===== config.mk =====
export PLATFORM = ihp-sg13g2
export DESIGN_NAME = rs424_serial_tx
export DESIGN_NICKNAME = d
export VERILOG_FILES = /design/src/rtl/rs424_serial_tx.sv
export SDC_FILE = /design/constraint.sdc
export NUM_CORES = 1
export LEC_CHECK = 0
export ABC_CLOCK_PERIOD_IN_PS = 1090
export BUFFER_PORTS_ARGS = -buffer_cell sg13g2_buf_2
export CAP_MARGIN = 20
export CORE_UTILIZATION = 35
export DETAILED_ROUTE_END_ITERATION = 6
export MAX_ROUTING_LAYER = Metal4
export PLACE_DENSITY_LB_ADDON = 0.3
export SETUP_SLACK_MARGIN = 0.5
export SYNTH_ARGS = -nofsm -noshare
export SYNTH_HDL_FRONTEND = slang
export SYNTH_SLANG_ARGS = --single-unit

===== constraint.sdc =====
create_clock -name clk -period 1.09 [get_ports clk]
set_clock_uncertainty 0.15 [all_clocks]
set_input_delay 0.0545 -clock clk [delete_from_list [all_inputs] [get_ports clk]]
set_output_delay 0.0545 -clock clk [all_outputs]
set_load 0.05 [all_outputs]

===== src/rtl/rs424_serial_tx.sv =====
// RS-424 framed serial transmitter: start / LSB-first data / optional parity / stop bits,
// each bit held CLKS_PER_BIT clocks and driven as a complementary level pair on tda/tdb.
module rs424_serial_tx #(
   parameter int DATA_W       = 8,
   parameter int LEVEL_W      = 3,
   parameter int LEVEL_HI     = 6,
   parameter int LEVEL_LO     = 1,
   parameter int CLKS_PER_BIT = 4,
   parameter int PARITY_EN    = 0,
   parameter int PARITY_ODD   = 0,
   parameter int STOP_BITS    = 1
) (
   input  logic               clk,
   input  logic               rst,
   input  logic [DATA_W-1:0]  in_data,
   input  logic               in_valid,
   output logic               in_ready,
   output logic [LEVEL_W-1:0] tda,
   output logic [LEVEL_W-1:0] tdb,
   output logic               busy,
   output logic               frame_done
);

   localparam int BW = (CLKS_PER_BIT > 1) ? $clog2(CLKS_PER_BIT) : 1;
   localparam int IW = (DATA_W > 1) ? $clog2(DATA_W) : 1;
   localparam logic [BW-1:0]      BAUD_LAST = BW'(CLKS_PER_BIT - 1);
   localparam logic [IW-1:0]      DATA_LAST = IW'(DATA_W - 1);
   localparam logic [IW-1:0]      STOP_LAST = IW'(STOP_BITS - 1);
   localparam logic [LEVEL_W-1:0] LVL_HI    = LEVEL_W'(LEVEL_HI);
   localparam logic [LEVEL_W-1:0] LVL_LO    = LEVEL_W'(LEVEL_LO);

   typedef enum logic [2:0] {S_IDLE, S_START, S_DATA, S_PARITY, S_STOP} state_t;

   state_t              state_q, state_d;
   logic [BW-1:0]       baud_q, baud_d;
   logic [IW-1:0]       idx_q, idx_d;
   logic [DATA_W-1:0]   shift_q, shift_d;
   logic                par_q, par_d;
   logic [LEVEL_W-1:0]  tda_q, tdb_q;
   logic                busy_q, done_q;
   logic                done_d, bit_d, wrap;

   assign in_ready   = (state_q == S_IDLE) && !rst;
   assign tda        = tda_q;
   assign tdb        = tdb_q;
   assign busy       = busy_q;
   assign frame_done = done_q;

   always_comb begin
      state_d = state_q;
      baud_d  = baud_q;
      idx_d   = idx_q;
      shift_d = shift_q;
      par_d   = par_q;
      done_d  = 1'b0;
      bit_d   = 1'b1;
      wrap    = (baud_q == BAUD_LAST);
      if (state_q != S_IDLE) baud_d = wrap ? '0 : baud_q + 1'b1;
      case (state_q)
         S_IDLE: if (in_valid) begin
            state_d = S_START;
            shift_d = in_data;
            par_d   = (^in_data) ^ (PARITY_ODD != 0);
            baud_d  = '0;
            idx_d   = '0;
         end
         S_START: if (wrap) state_d = S_DATA;
         S_DATA: if (wrap) begin
            if (idx_q == DATA_LAST) begin
               idx_d   = '0;
               state_d = (PARITY_EN != 0) ? S_PARITY : S_STOP;
            end else begin
               idx_d   = idx_q + 1'b1;
               shift_d = shift_q >> 1;
            end
         end
         S_PARITY: if (wrap) state_d = S_STOP;
         S_STOP: if (wrap) begin
            if (idx_q == STOP_LAST) begin
               idx_d   = '0;
               state_d = S_IDLE;
               done_d  = 1'b1;
            end else begin
               idx_d = idx_q + 1'b1;
            end
         end
         default: state_d = S_IDLE;
      endcase
      // Line bit follows the next state so the registered levels line up with it.
      case (state_d)
         S_START:  bit_d = 1'b0;
         S_DATA:   bit_d = shift_d[0];
         S_PARITY: bit_d = par_d;
         default:  bit_d = 1'b1;
      endcase
   end

   always_ff @(posedge clk) begin
      if (rst) begin
         state_q <= S_IDLE;
         baud_q  <= '0;
         idx_q   <= '0;
         shift_q <= '0;
         par_q   <= 1'b0;
         tda_q   <= LVL_LO;
         tdb_q   <= LVL_HI;
         busy_q  <= 1'b0;
         done_q  <= 1'b0;
      end else begin
         state_q <= state_d;
         baud_q  <= baud_d;
         idx_q   <= idx_d;
         shift_q <= shift_d;
         par_q   <= par_d;
         tda_q   <= bit_d ? LVL_LO : LVL_HI;
         tdb_q   <= bit_d ? LVL_HI : LVL_LO;
         busy_q  <= (state_d != S_IDLE);
         done_q  <= done_d;
      end
   end

endmodule


==> summary.txt, run 1 <==
Status
  • Outcome: complete, but fails checks
  • Failing checks: negative hold slack, negative setup slack

GRT
  • Gr usage total: between 6 and 7%
  • First-pass GRT wire length: 7.106 mm
  • Initial antenna violation count: 0
  • Grt ovf: 0
  • Vias in the first global route: 1182
  • Largest net degree at the start of global routing: 9

Power
  • Reg power frac: 63.9%
  • Internal power: 1406 uW
  • Clk pwr share: 20.2%
  • Max rail drop VDD: 2.939 mV
  • Power Density: about 540 nW/um^2
  • Leakage: 0.2244 uW
  • Final Power: 1742 uW
  • Sw frac: 19.29%
  • Logic pwr share: approximately 16%
  • Switch Pwr: 336.1 uW

Worst setup path
  • Crit-path slowest cell: or4_1
  • Critical Path Start Type: flip-flop
  • WP data required: 1010 ps
  • Worst R2R Setup Slack: -40 ps
  • RR Startpoint: state_q[1]
  • Cell family with most CP delay: simple AND/OR/NAND/NOR gates
  • WS Path Type: flip-flop to flip-flop
  • Worst EP arrival: 1050 ps
  • Worst setup EP type: flip-flop
  • CP bufs+invs: 1
  • Crit path max fanout: 8
  • R2r endpoint: idx_q[0]
  • Crit-path cells: buf_4 -> o21ai_1 -> nand3_1 -> or4_1 -> a21oi_2
  • Cell count of the worst reg-to-reg path: 5
  • Slowest Stage Delay on Critical Path: approximately 250 ps

STA
  • Final worst-path cycle share: 103.6%
  • FMAX: 0.8859 GHz
  • PnR worst setup slack: -38.76 ps
  • Final setup fails: 13
  • Final Hold Slack: -90.94 ps
  • Max-fanout violation count: 0
  • Final Hold Viols: 4
  • Fin crit period: 1129 ps
  • Worst slew pin tran: 177.8 ps
  • RSZ-0062 raised after global routing: true
  • Relative slew slack: 92.91%
  • Slew Limit Fails: 0

Routing
  • Vias per cell: 5.535
  • Routed Antenna Nets: 0
  • Router iterations before antenna repair: 4
  • Post-Route WL: 4.537 mm
  • Vias: 1251
  • Iter 0 DRT Violations: 86
  • Avg WL per Cell: 20.08 um
  • Drc violations: 0

Synthesis
  • Distinct cell type count after synthesis: 33
  • Mapped Avg Cell Area: 15.63 um^2
  • Synthesized cell area: 2344 um^2
  • Flops & latches, synth: 21
  • Top cell type by total area after synthesis: dfrbpq_1
  • Cell with the most instances after synthesis: dfrbpq_1
  • Dominant synthesized flop cell: dfrbpq_1
  • Post-synth top cells: dfrbpq_1 (21), nor2_1 (18), a21oi_1 (10), o21ai_1 (9)
  • Synth area leaders: dfrbpq_1 (44%), nor2_1 (5.6%), xnor2_1 (4.3%), buf_8 (4.0%), a21oi_1 (3.9%)
  • Sequential area share after synthesis: 43.89%
  • Ys Warns: 1
  • Post-Synthesis Cells: 150
  • Synth top area share: a little over two fifths

Placement
  • Final GP Congestion: 0.6037
  • PortBufs: 19
  • DP HPWL: 3.265 mm
  • Setup Slack @ Placement: -43.04 ps

Worst hold path
  • Worst Min Path Start: rst
  • Hold Path Sink: baud_q[1]
  • HP Class: input pin to flip-flop
  • Hold path cells: 2

Clocking
  • Max Buffers Root-to-Sink: 2
  • Root Driver: buf_4
  • CTS tree: built
  • Clock net sink count: 21
  • Clk slew on worst S/H paths: 50 ps
  • Worst skew pair latency: between 150 and 200 ps
  • CTS Buf Count: 5
  • H-tree levels: 2

Floorplanning
  • Die ar.: approximately 14000 um^2
  • Well Taps: 0
  • Die width: 116.8 um
  • Initial core utilization: 36.40%
  • Row count: 21
  • Top Ports: 20
  • Die Height: 116.8 um
  • Core area: 6439 um^2

Final layout
  • Layout area overhead: 36.38%
  • Share of cells above drive strength 1: 31.86%
  • Net count, final: 236
  • ANT cells: 0

Flow run
  • Max-capacitance violation count: 0
-- power groups by stage --
| stage | Clock (uW) | Combinational [uW] | Sequential (uW) |
|---|---|---|---|
| after floorplan | 0 | 166 | 1130 |
| after global placement | 0 | 212 | 1120 |
| after detailed placement | 0 | 214 | 1120 |
| after CTS | 374 | 271 | 1110 |
| after global routing | 409 | 297 | 1110 |
| final | 352 | 278 | 1110 |
-- cell families (layout without fill, tap and decap cells) --
group	after synthesis	after routing	share of synthesized area, %
AOI/OAI and AO/OA	36	36	16.24
xor gates and xnor gates	7	7	4.335
buffers and inverters	17	73	8.205
DFF	21	21	43.89
other	1	21	0.3096
and+or+nand+nor	68	68	27.02
-- cell usage in the layout (no fill, tap or decap), types with 2 or more instances in the layout --
cell and instances:
nor3_1 2, dfrbpq_2 10, or2_1 3, dfrbpq_1 11, buf_2 20, buf_4 6, nand3_1 4, a21oi_2 7
nand2_1 6, and2_1 3, nand2b_1 4, nor4_2 2, a21oi_1 5, nor3_2 4, nand2_2 2, o21ai_1 9
a21o_1 7, tiehi 21, a22oi_1 7, nor2_2 3, and3_1 3, xnor2_1 7, buf_1 28, nor2_1 17
nand3b_1 2, buf_8 12, nor2b_1 5, inv_1 6
-- flip-flops by register name, summed over array words and instances (netlist names) --
name,cells
busy,1
frame_done,1
tda,2
state_q,3
shift_q,8
idx_q,3
par_q,1
baud_q,2
-- routing by layer --
metal / global-route usage (%) / vias to the layer above / wire length (um)
Metal5: - / - / 0
Metal4: 0 / 0 / 247
Metal3: 6.321 / 41 / 1751
Metal2: 13.54 / 546 / 2538
Metal1: - / 664 / -
-- layout make-up --
cell class	count	area, um^2
timing repair buffer	61	682.2
sequential	21	1047
clock buffer	5	72.58
fill	379	3242
tie	21	152.4
inverter	4	27.22
clock inverter	3	16.33
multi-input combinational	111	1199
-- worst max-delay path by stage --
stage,cells after the start,start,end
after global placement,6,state_q[0],tda[0]
final,5,state_q[1],idx_q[0]
after global routing,7,state_q[2],shift_q[4]
after CTS,7,state_q[1],shift_q[2]
after detailed placement,6,state_q[0],tda[0]
after floorplan,7,baud_q[0],shift_q[1]
-- what timing repair did --
item,4_1_cts,5_1_grt
endpoints found under the setup margin,30,30
hold endpoints to repair,8,5
resized for setup,35,9
pin swaps,19,16
setup buffers,12,6
-- stage by stage --
step / TNS [ps] / std cells / utilization, % / instance area [um^2]
after floorplan: 0 / 170 / - / 2647
after global placement: -62.54 / 200 / 42.43 / 2732
after detailed placement: -134.4 / 200 / 42.43 / 2732
after CTS: -147.4 / 220 / 48.46 / 3121
after global routing: -1426 / 226 / 49.65 / 3197
final: -229.0 / 226 / 49.65 / 3197
-- worst register-to-register path: cells and delay by family (launching register included) --
family | cells | stage delay, ps
AO/OA/AOI/OAI | 2 | 160
buffers and inverters | 1 | 90
flip-flops | 1 | 210
AND/OR/NAND/NOR | 2 | 390
Note: power is estimated with default switching activity, not from simulation.
==> run 2: changes to the inputs <==
BUFFER_PORTS_ARGS = -buffer_cell sg13g2_buf_1   (was -buffer_cell sg13g2_buf_2)
==> run 2 against run 1 <==
Against the previous run:
- the run still ends with negative hold slack, negative setup slack unresolved
- critical path depth up 2
- worst setup slack got worse by 24 ps
- sequential share of layout area is 0.48 points lower
- global-route usage up 0.27 points
- wire length up 7.8%
- combinational power increased by 5%
- final cell count fell by 1.8%
- die area unchanged
- utilization up 0.73 points
- worst hold slack improved by 73 ps
- sequential power is essentially flat
- flip-flop and latch count did not move
==> summary.txt, run 2 (synthesized netlist as in run 1, its figures left out) <==
Clocking
  • Max Buffers Root-to-Sink: 2 (unchanged)
  • H-tree levels: 2 (unchanged)
  • Clk slew on worst S/H paths: 50 ps (about the same)
  • Worst skew pair latency: 190 ps (about the same)
  • CTS tree: built
  • CTS Buf Count: 5 (unchanged)
  • Root Driver: buf_4
  • Clock net sink count: 21 (unchanged)

Final layout
  • Largest regs: shift_q x8, idx_q x3, state_q x3
  • Max reg flops: 8 (unchanged)
  • Multi-input gate area: 1236 um^2 (+3.0%)
  • Fillers: 372 (-1.8%)
  • Largest Register: shift_q
  • Storage cell area: 1047 um^2 (unchanged)
  • ANT cells: 0 (unchanged)
  • Fin util: 50.38% (+0.73 points)
  • Commonest non-fill, non-tap cell in the layout: buf_1
  • Net count, final: 232 (-1.7%)
  • Share of cells above drive strength 1: 32.88% (+1.0 points)
  • Layout area overhead: 38.39%
  • Layout Cells excl Fill: 222 (-1.8%)
  • Most frequent cells in the layout: buf_1 (31), tiehi (21), buf_8 (16)

STA
  • Final Hold Slack: -18.25 ps (+72.69 ps)
  • RSZ-0062 raised after global routing: true
  • Max-fanout violation count: 0 (unchanged)
  • Slew Limit Fails: 0 (unchanged)
  • Final setup fails: 8 (-5)
  • FMAX: 0.8678 GHz (-2.0%)
  • Final Hold Viols: 1 (-3)
  • Fin crit period: 1152 ps (+23.55 ps)
  • Setup_tns: -251.3 ps (-22.29 ps)
  • Worst slew pin tran: 215.1 ps (+37.36 ps)
  • PnR worst setup slack: -62.31 ps (-23.55 ps)
  • Relative slew slack: 91.42% (-1.5 points)
  • Final worst-path cycle share: 105.7% (+2.2 points)

Floorplanning
  • Initial core utilization: 36.40% (unchanged)
  • Top Ports: 20 (unchanged)
  • Die ar.: 13650 um^2 (unchanged)
  • Well Taps: 0 (unchanged)
  • Core area: 6439 um^2 (unchanged)
  • Row count: 21 (unchanged)
  • Die width: 116.8 um (unchanged)
  • Die Height: 116.8 um (unchanged)

GRT
  • First-pass GRT wire length: 7.581 mm (+6.7%)
  • Initial antenna violation count: 0 (unchanged)
  • Grt ovf: 0 (unchanged)
  • Vias in the first global route: 1217 (+3.0%)
  • Largest net degree at the start of global routing: 9 (unchanged)
  • Gr usage total: 6.860% (+0.27 points)

Worst setup path
  • Slowest Stage Delay on Critical Path: 200 ps (-50 ps)
  • Setup crit end: idx_q[2]
  • Worst setup EP type: flip-flop
  • Crit path max fanout: 5 (-3)
  • Crit-path cells: buf_2 -> buf_2 -> nand3b_1 -> nand3_1 -> buf_2 -> a221oi_1 -> nor2_1
  • RR Startpoint: state_q[2]
  • Crit-path most repeated cell: buf_2
  • Cell count of the worst reg-to-reg path: 7 (+2)
  • Critical Path Start: state_q[2]
  • Worst EP arrival: 1080 ps (+30 ps)
  • WP data required: 1020 ps (about the same)
  • WS Path Type: flip-flop to flip-flop
  • Crit-path slowest cell: dfrbpq_2
  • Critical Path Start Type: flip-flop
  • Worst R2R Setup Slack: -60 ps (-20 ps)
  • R2r endpoint: idx_q[2]

Routing
  • Iter 0 DRT Violations: 102 (+19%)
  • Avg WL per Cell: 22.04 um (+9.8%)
  • Router iterations before antenna repair: 4 (unchanged)
  • Drc violations: 0 (unchanged)
  • Vias: 1245 (-0.48%)
  • Routed Antenna Nets: 0 (unchanged)
  • Vias per cell: 5.608 (+1.3%)
  • Post-Route WL: 4.892 mm (+7.8%)

Power
  • Max rail drop VDD: 4.500 mV (+53%)
  • Final Power: 1763 uW (+1.2%)
  • Power Density: 543.4 nW/um^2 (-0.27%)
  • Leakage: 0.2215 uW (-1.3%)

Status
  • Failing checks: negative hold slack, negative setup slack
  • Outcome: complete, but fails checks

Placement
  • Cell count after placement: 204 (+2.0%)
  • Final GP Congestion: 0.5814 (-3.7%)
  • DP HPWL: 3.511 mm (+7.5%)
  • PortBufs: 19 (unchanged)

Worst hold path
  • HP Class: input pin to flip-flop

Flow run
  • Max-capacitance violation count: 0 (unchanged)
[run 2: worst min-delay path by stage]
stage                           from          to  slack (ps)  depth (start not counted)
after floorplan             in_valid   baud_q[0]          50                          3
after global placement    shift_q[5]  shift_q[5]         150                          1
after detailed placement  shift_q[5]  shift_q[5]         150                          1
after CTS                 in_data[7]  shift_q[7]         -40                          3
after global routing      in_data[7]  shift_q[7]         -20                          3
final                     in_data[7]  shift_q[7]         -20                          3
[run 2: area by class of cell]
type | count | area share [%]
clock buffer | 5 | 2.237
multi-input combinational | 111 | 38.09
inverter | 4 | 0.8389
sequential | 21 | 32.27
timing repair buffer | 57 | 21.36
clock inverter | 3 | 0.5034
tie | 21 | 4.698
[run 2: critical path, delay by kind of cell, from the launching register on]
kind	cells	cell delay [ps]
compound gates	1	140
buf+inv	3	310
flops	1	200
simple gates	3	250
[run 2: routing by layer]
layer	up-vias	wire length (um)	global-route usage [%]
Metal2	548	2752	13.68
Metal4	0	311	0.4885
Metal3	49	1828	6.528
Metal1	648	-	-
Metal5	-	0	-
[run 2: metrics by stage]
stage	hold slack [ps]	area [um^2]	setup WS, ps
floorplan	52.23	2647	50.44
global placement	150.5	2745	-24.83
detailed placement	153.4	2745	-53.88
CTS	-36.34	3103	-8.711
global route	-16.86	3244	-127.0
finish	-18.25	3244	-62.31
[run 2: power breakdown]
| part | internal (uW) | total [uW] | switching (uW) |
|---|---|---|---|
| Sequential | 1090 | 1110 | 21.2 |
| Combinational | 142 | 293 | 150 |
| Clock | 177 | 357 | 180 |
| Total | 1410 | 1760 | 351 |
[run 2: timing repair]
item,in CTS,in global routing
setup buffers,4,6
gates resized for setup,47,17
setup endpoints to repair,30,30
pin swaps,15,12
cloned,0,0
hold endpoints to repair,1,1
==> run 3: changes to the inputs <==
==> constraint.sdc (replaced) <==
create_clock -name clk -period 1.09 [get_ports clk]
set_clock_uncertainty 0.15 [all_clocks]
set_input_delay 0.109 -clock clk [delete_from_list [all_inputs] [get_ports clk]]
set_output_delay 0.109 -clock clk [all_outputs]
set_load 0.05 [all_outputs]
==> run 3 against run 2 <==
Against the previous run:
- the run ends with negative setup slack unresolved
- final area grew 0.67%
- total power shrank 0.13%
- utilization grew 0.34 points
- worst setup slack gained 14 ps
- sequential power is essentially flat
- final cell count grew 3.6%
- die area is the same
- critical path type unchanged
- largest cell class unchanged
- highest routed layer unchanged
==> summary.txt, run 3 (synthesized netlist as in run 1, its figures left out) <==
GRT
  • Largest net degree at the start of global routing: 9 (unchanged)
  • Vias in the first global route: 1263 (+3.8%)
  • Initial antenna violation count: 0 (unchanged)
  • First-pass GRT wire length: 7.826 mm (+3.2%)
  • Grt ovf: 0 (unchanged)
  • Gr usage total: 7.058% (+0.20 points)

STA
  • RSZ-0062 raised after global routing: true
  • PnR worst setup slack: -48.41 ps (+13.91 ps)
  • Final worst-path cycle share: 104.4% (-1.3 points)
  • Max-fanout violation count: 0 (unchanged)
  • Slew Limit Fails: 0 (unchanged)
  • Relative slew slack: 91.83% (+0.41 points)
  • Fin crit period: 1138 ps (-13.91 ps)
  • Setup_tns: -342.3 ps (-91.01 ps)
  • FMAX: 0.8784 GHz (+1.2%)
  • Final Hold Viols: 0 (-1)
  • Final setup fails: 14 (+6)
  • Worst slew pin tran: 204.8 ps (-10.35 ps)

Final layout
  • Net count, final: 240 (+3.4%)
  • Post-route cell area: 3266 um^2 (+0.67%)
  • Max reg flops: 8 (unchanged)
  • Commonest non-fill, non-tap cell in the layout: buf_1
  • Storage cell area: 1051 um^2 (+0.35%)
  • ANT cells: 0 (unchanged)
  • Share of cells above drive strength 1: 29.13% (-3.8 points)
  • Most frequent cells in the layout: buf_1 (41), tiehi (21), nor2_1 (16)
  • Fillers: 376 (+1.1%)
  • Layout area overhead: 39.32%
  • Largest regs: shift_q x8, idx_q x3, state_q x3
  • Multi-input gate area: 1208 um^2 (-2.2%)
  • Largest Register: shift_q

Worst setup path
  • Worst EP arrival: 1070 ps (about the same)
  • Crit-path slowest cell: dfrbpq_2
  • Worst setup EP type: flip-flop
  • Critical Path Start: state_q[2]
  • Crit-path cells: buf_2 -> buf_8 -> nand3b_1 -> nand3_1 -> buf_2 -> buf_2 -> buf_8 -> nand2_2 -> a21oi_2
  • Critical Path Start Type: flip-flop
  • Crit path max fanout: 5 (unchanged)
  • RR Startpoint: state_q[2]
  • WS Path Type: flip-flop to flip-flop
  • Slowest Stage Delay on Critical Path: 210 ps (about the same)
  • WP data required: 1020 ps (about the same)
  • Crit-path most repeated cell: buf_2

Clocking
  • CTS tree: built
  • Clock net sink count: 21 (unchanged)
  • Hold_buf cts: 0
  • Root Driver: buf_4
  • H-tree levels: 2 (unchanged)
  • CTS Buf Count: 5 (unchanged)
  • Max Buffers Root-to-Sink: 2 (unchanged)
  • Clk slew on worst S/H paths: 50 ps (about the same)
  • Worst skew pair latency: 190 ps (about the same)

Routing
  • Post-Route WL: 4.780 mm (-2.3%)
  • Routed Antenna Nets: 0 (unchanged)
  • Vias: 1272 (+2.2%)
  • Vias per cell: 5.530 (-1.4%)
  • Drc violations: 0 (unchanged)
  • Iter 0 DRT Violations: 67 (-34%)
  • Router iterations before antenna repair: 4 (unchanged)
  • Avg WL per Cell: 20.78 um (-5.7%)

Status
  • Failing checks: negative setup slack
  • Outcome: complete, but fails checks

Floorplanning
  • Top Ports: 20 (unchanged)
  • Row count: 21 (unchanged)
  • Die Height: 116.8 um (unchanged)
  • Well Taps: 0 (unchanged)
  • Initial core utilization: 36.40% (unchanged)
  • Core area: 6439 um^2 (unchanged)
  • Die width: 116.8 um (unchanged)
  • Die ar.: 13650 um^2 (unchanged)

Worst hold path
  • HP Class: input pin to flip-flop
  • Worst Min Path Start: in_data[7]

Flow run
  • Max-capacitance violation count: 0 (unchanged)

Placement
  • PortBufs: 19 (unchanged)
  • DP HPWL: 3.484 mm (-0.78%)
  • Final GP Congestion: 0.5586 (-3.9%)
  • Placement Cell Area: 2745 um^2 (unchanged)

Power
  • Leakage: 0.2198 uW (-0.79%)
  • Max rail drop VDD: 8.590 mV (+91%)
  • Final Power: 1761 uW (-0.13%)
  • Power Density: 539.1 nW/um^2 (-0.79%)
-- run 3: cell types whose count changed in the layout (fill, tap and decap cells not counted), sizes merged --
cell,delta
buf,+8
-- run 3: worst max-delay path, delay by kind of cell (launching register included) --
kind	cells	cell delay, ps
buffers and inverters	5	420
flip-flops	1	210
AO/OA/AOI/OAI	1	40
AND/OR/NAND/NOR	3	210
-- run 3: metal layers --
layer | share of wire (%) | track usage [%] | wire [um] | vias up
Metal1 | - | - | - | 669
Metal2 | 59 | 14.52 | 2816 | 567
Metal3 | 36 | 6.632 | 1739 | 36
Metal4 | 4.7 | 0.1745 | 223 | 0
Metal5 | 0 | - | 0 | -
-- run 3: what timing repair did --
| item | CTS | global route |
|---|---|---|
| endpoints found under the setup margin | 30 | 30 |
| setup buffers | 15 | 6 |
| pin swaps | 15 | 8 |
| resized for setup | 41 | 13 |
-- run 3: through the flow --
step	cells	util (%)	worst slack (ps)	hold slack (ps)
6_report	230	50.72	-48.41	37.91
5_1_grt	230	50.72	-139.5	37.85
4_1_cts	224	49.06	-39.24	28.27
3_5_place_dp	201	42.63	-55.22	156.6
3_3_place_gp	201	42.63	-20.23	151.7
2_1_floorplan	170	-	50.44	106.7
-- run 3: area by class of cell --
cell class	instances	share of cell area, %
clock buffer	5	2.222
tie	21	4.667
multi-input combinational	111	37.00
inverter	4	0.8333
sequential	21	32.17
clock inverter	3	0.5000
timing repair buffer	65	22.61
-- run 3: path summary, 6_finish.rpt --
kind,depth (start not counted),slack (ps),to
setup / recovery,9,-50,idx_q[0]
hold / removal,3,40,shift_q[7]
setup reg to reg,9,-50,idx_q[0]
hold reg to reg,1,170,shift_q[4]
-- run 3: where the power goes --
group	total [uW]	internal, uW	switching (uW)
clock	357	177	179
sequential	1110	1090	21.2
combinational	290	143	147
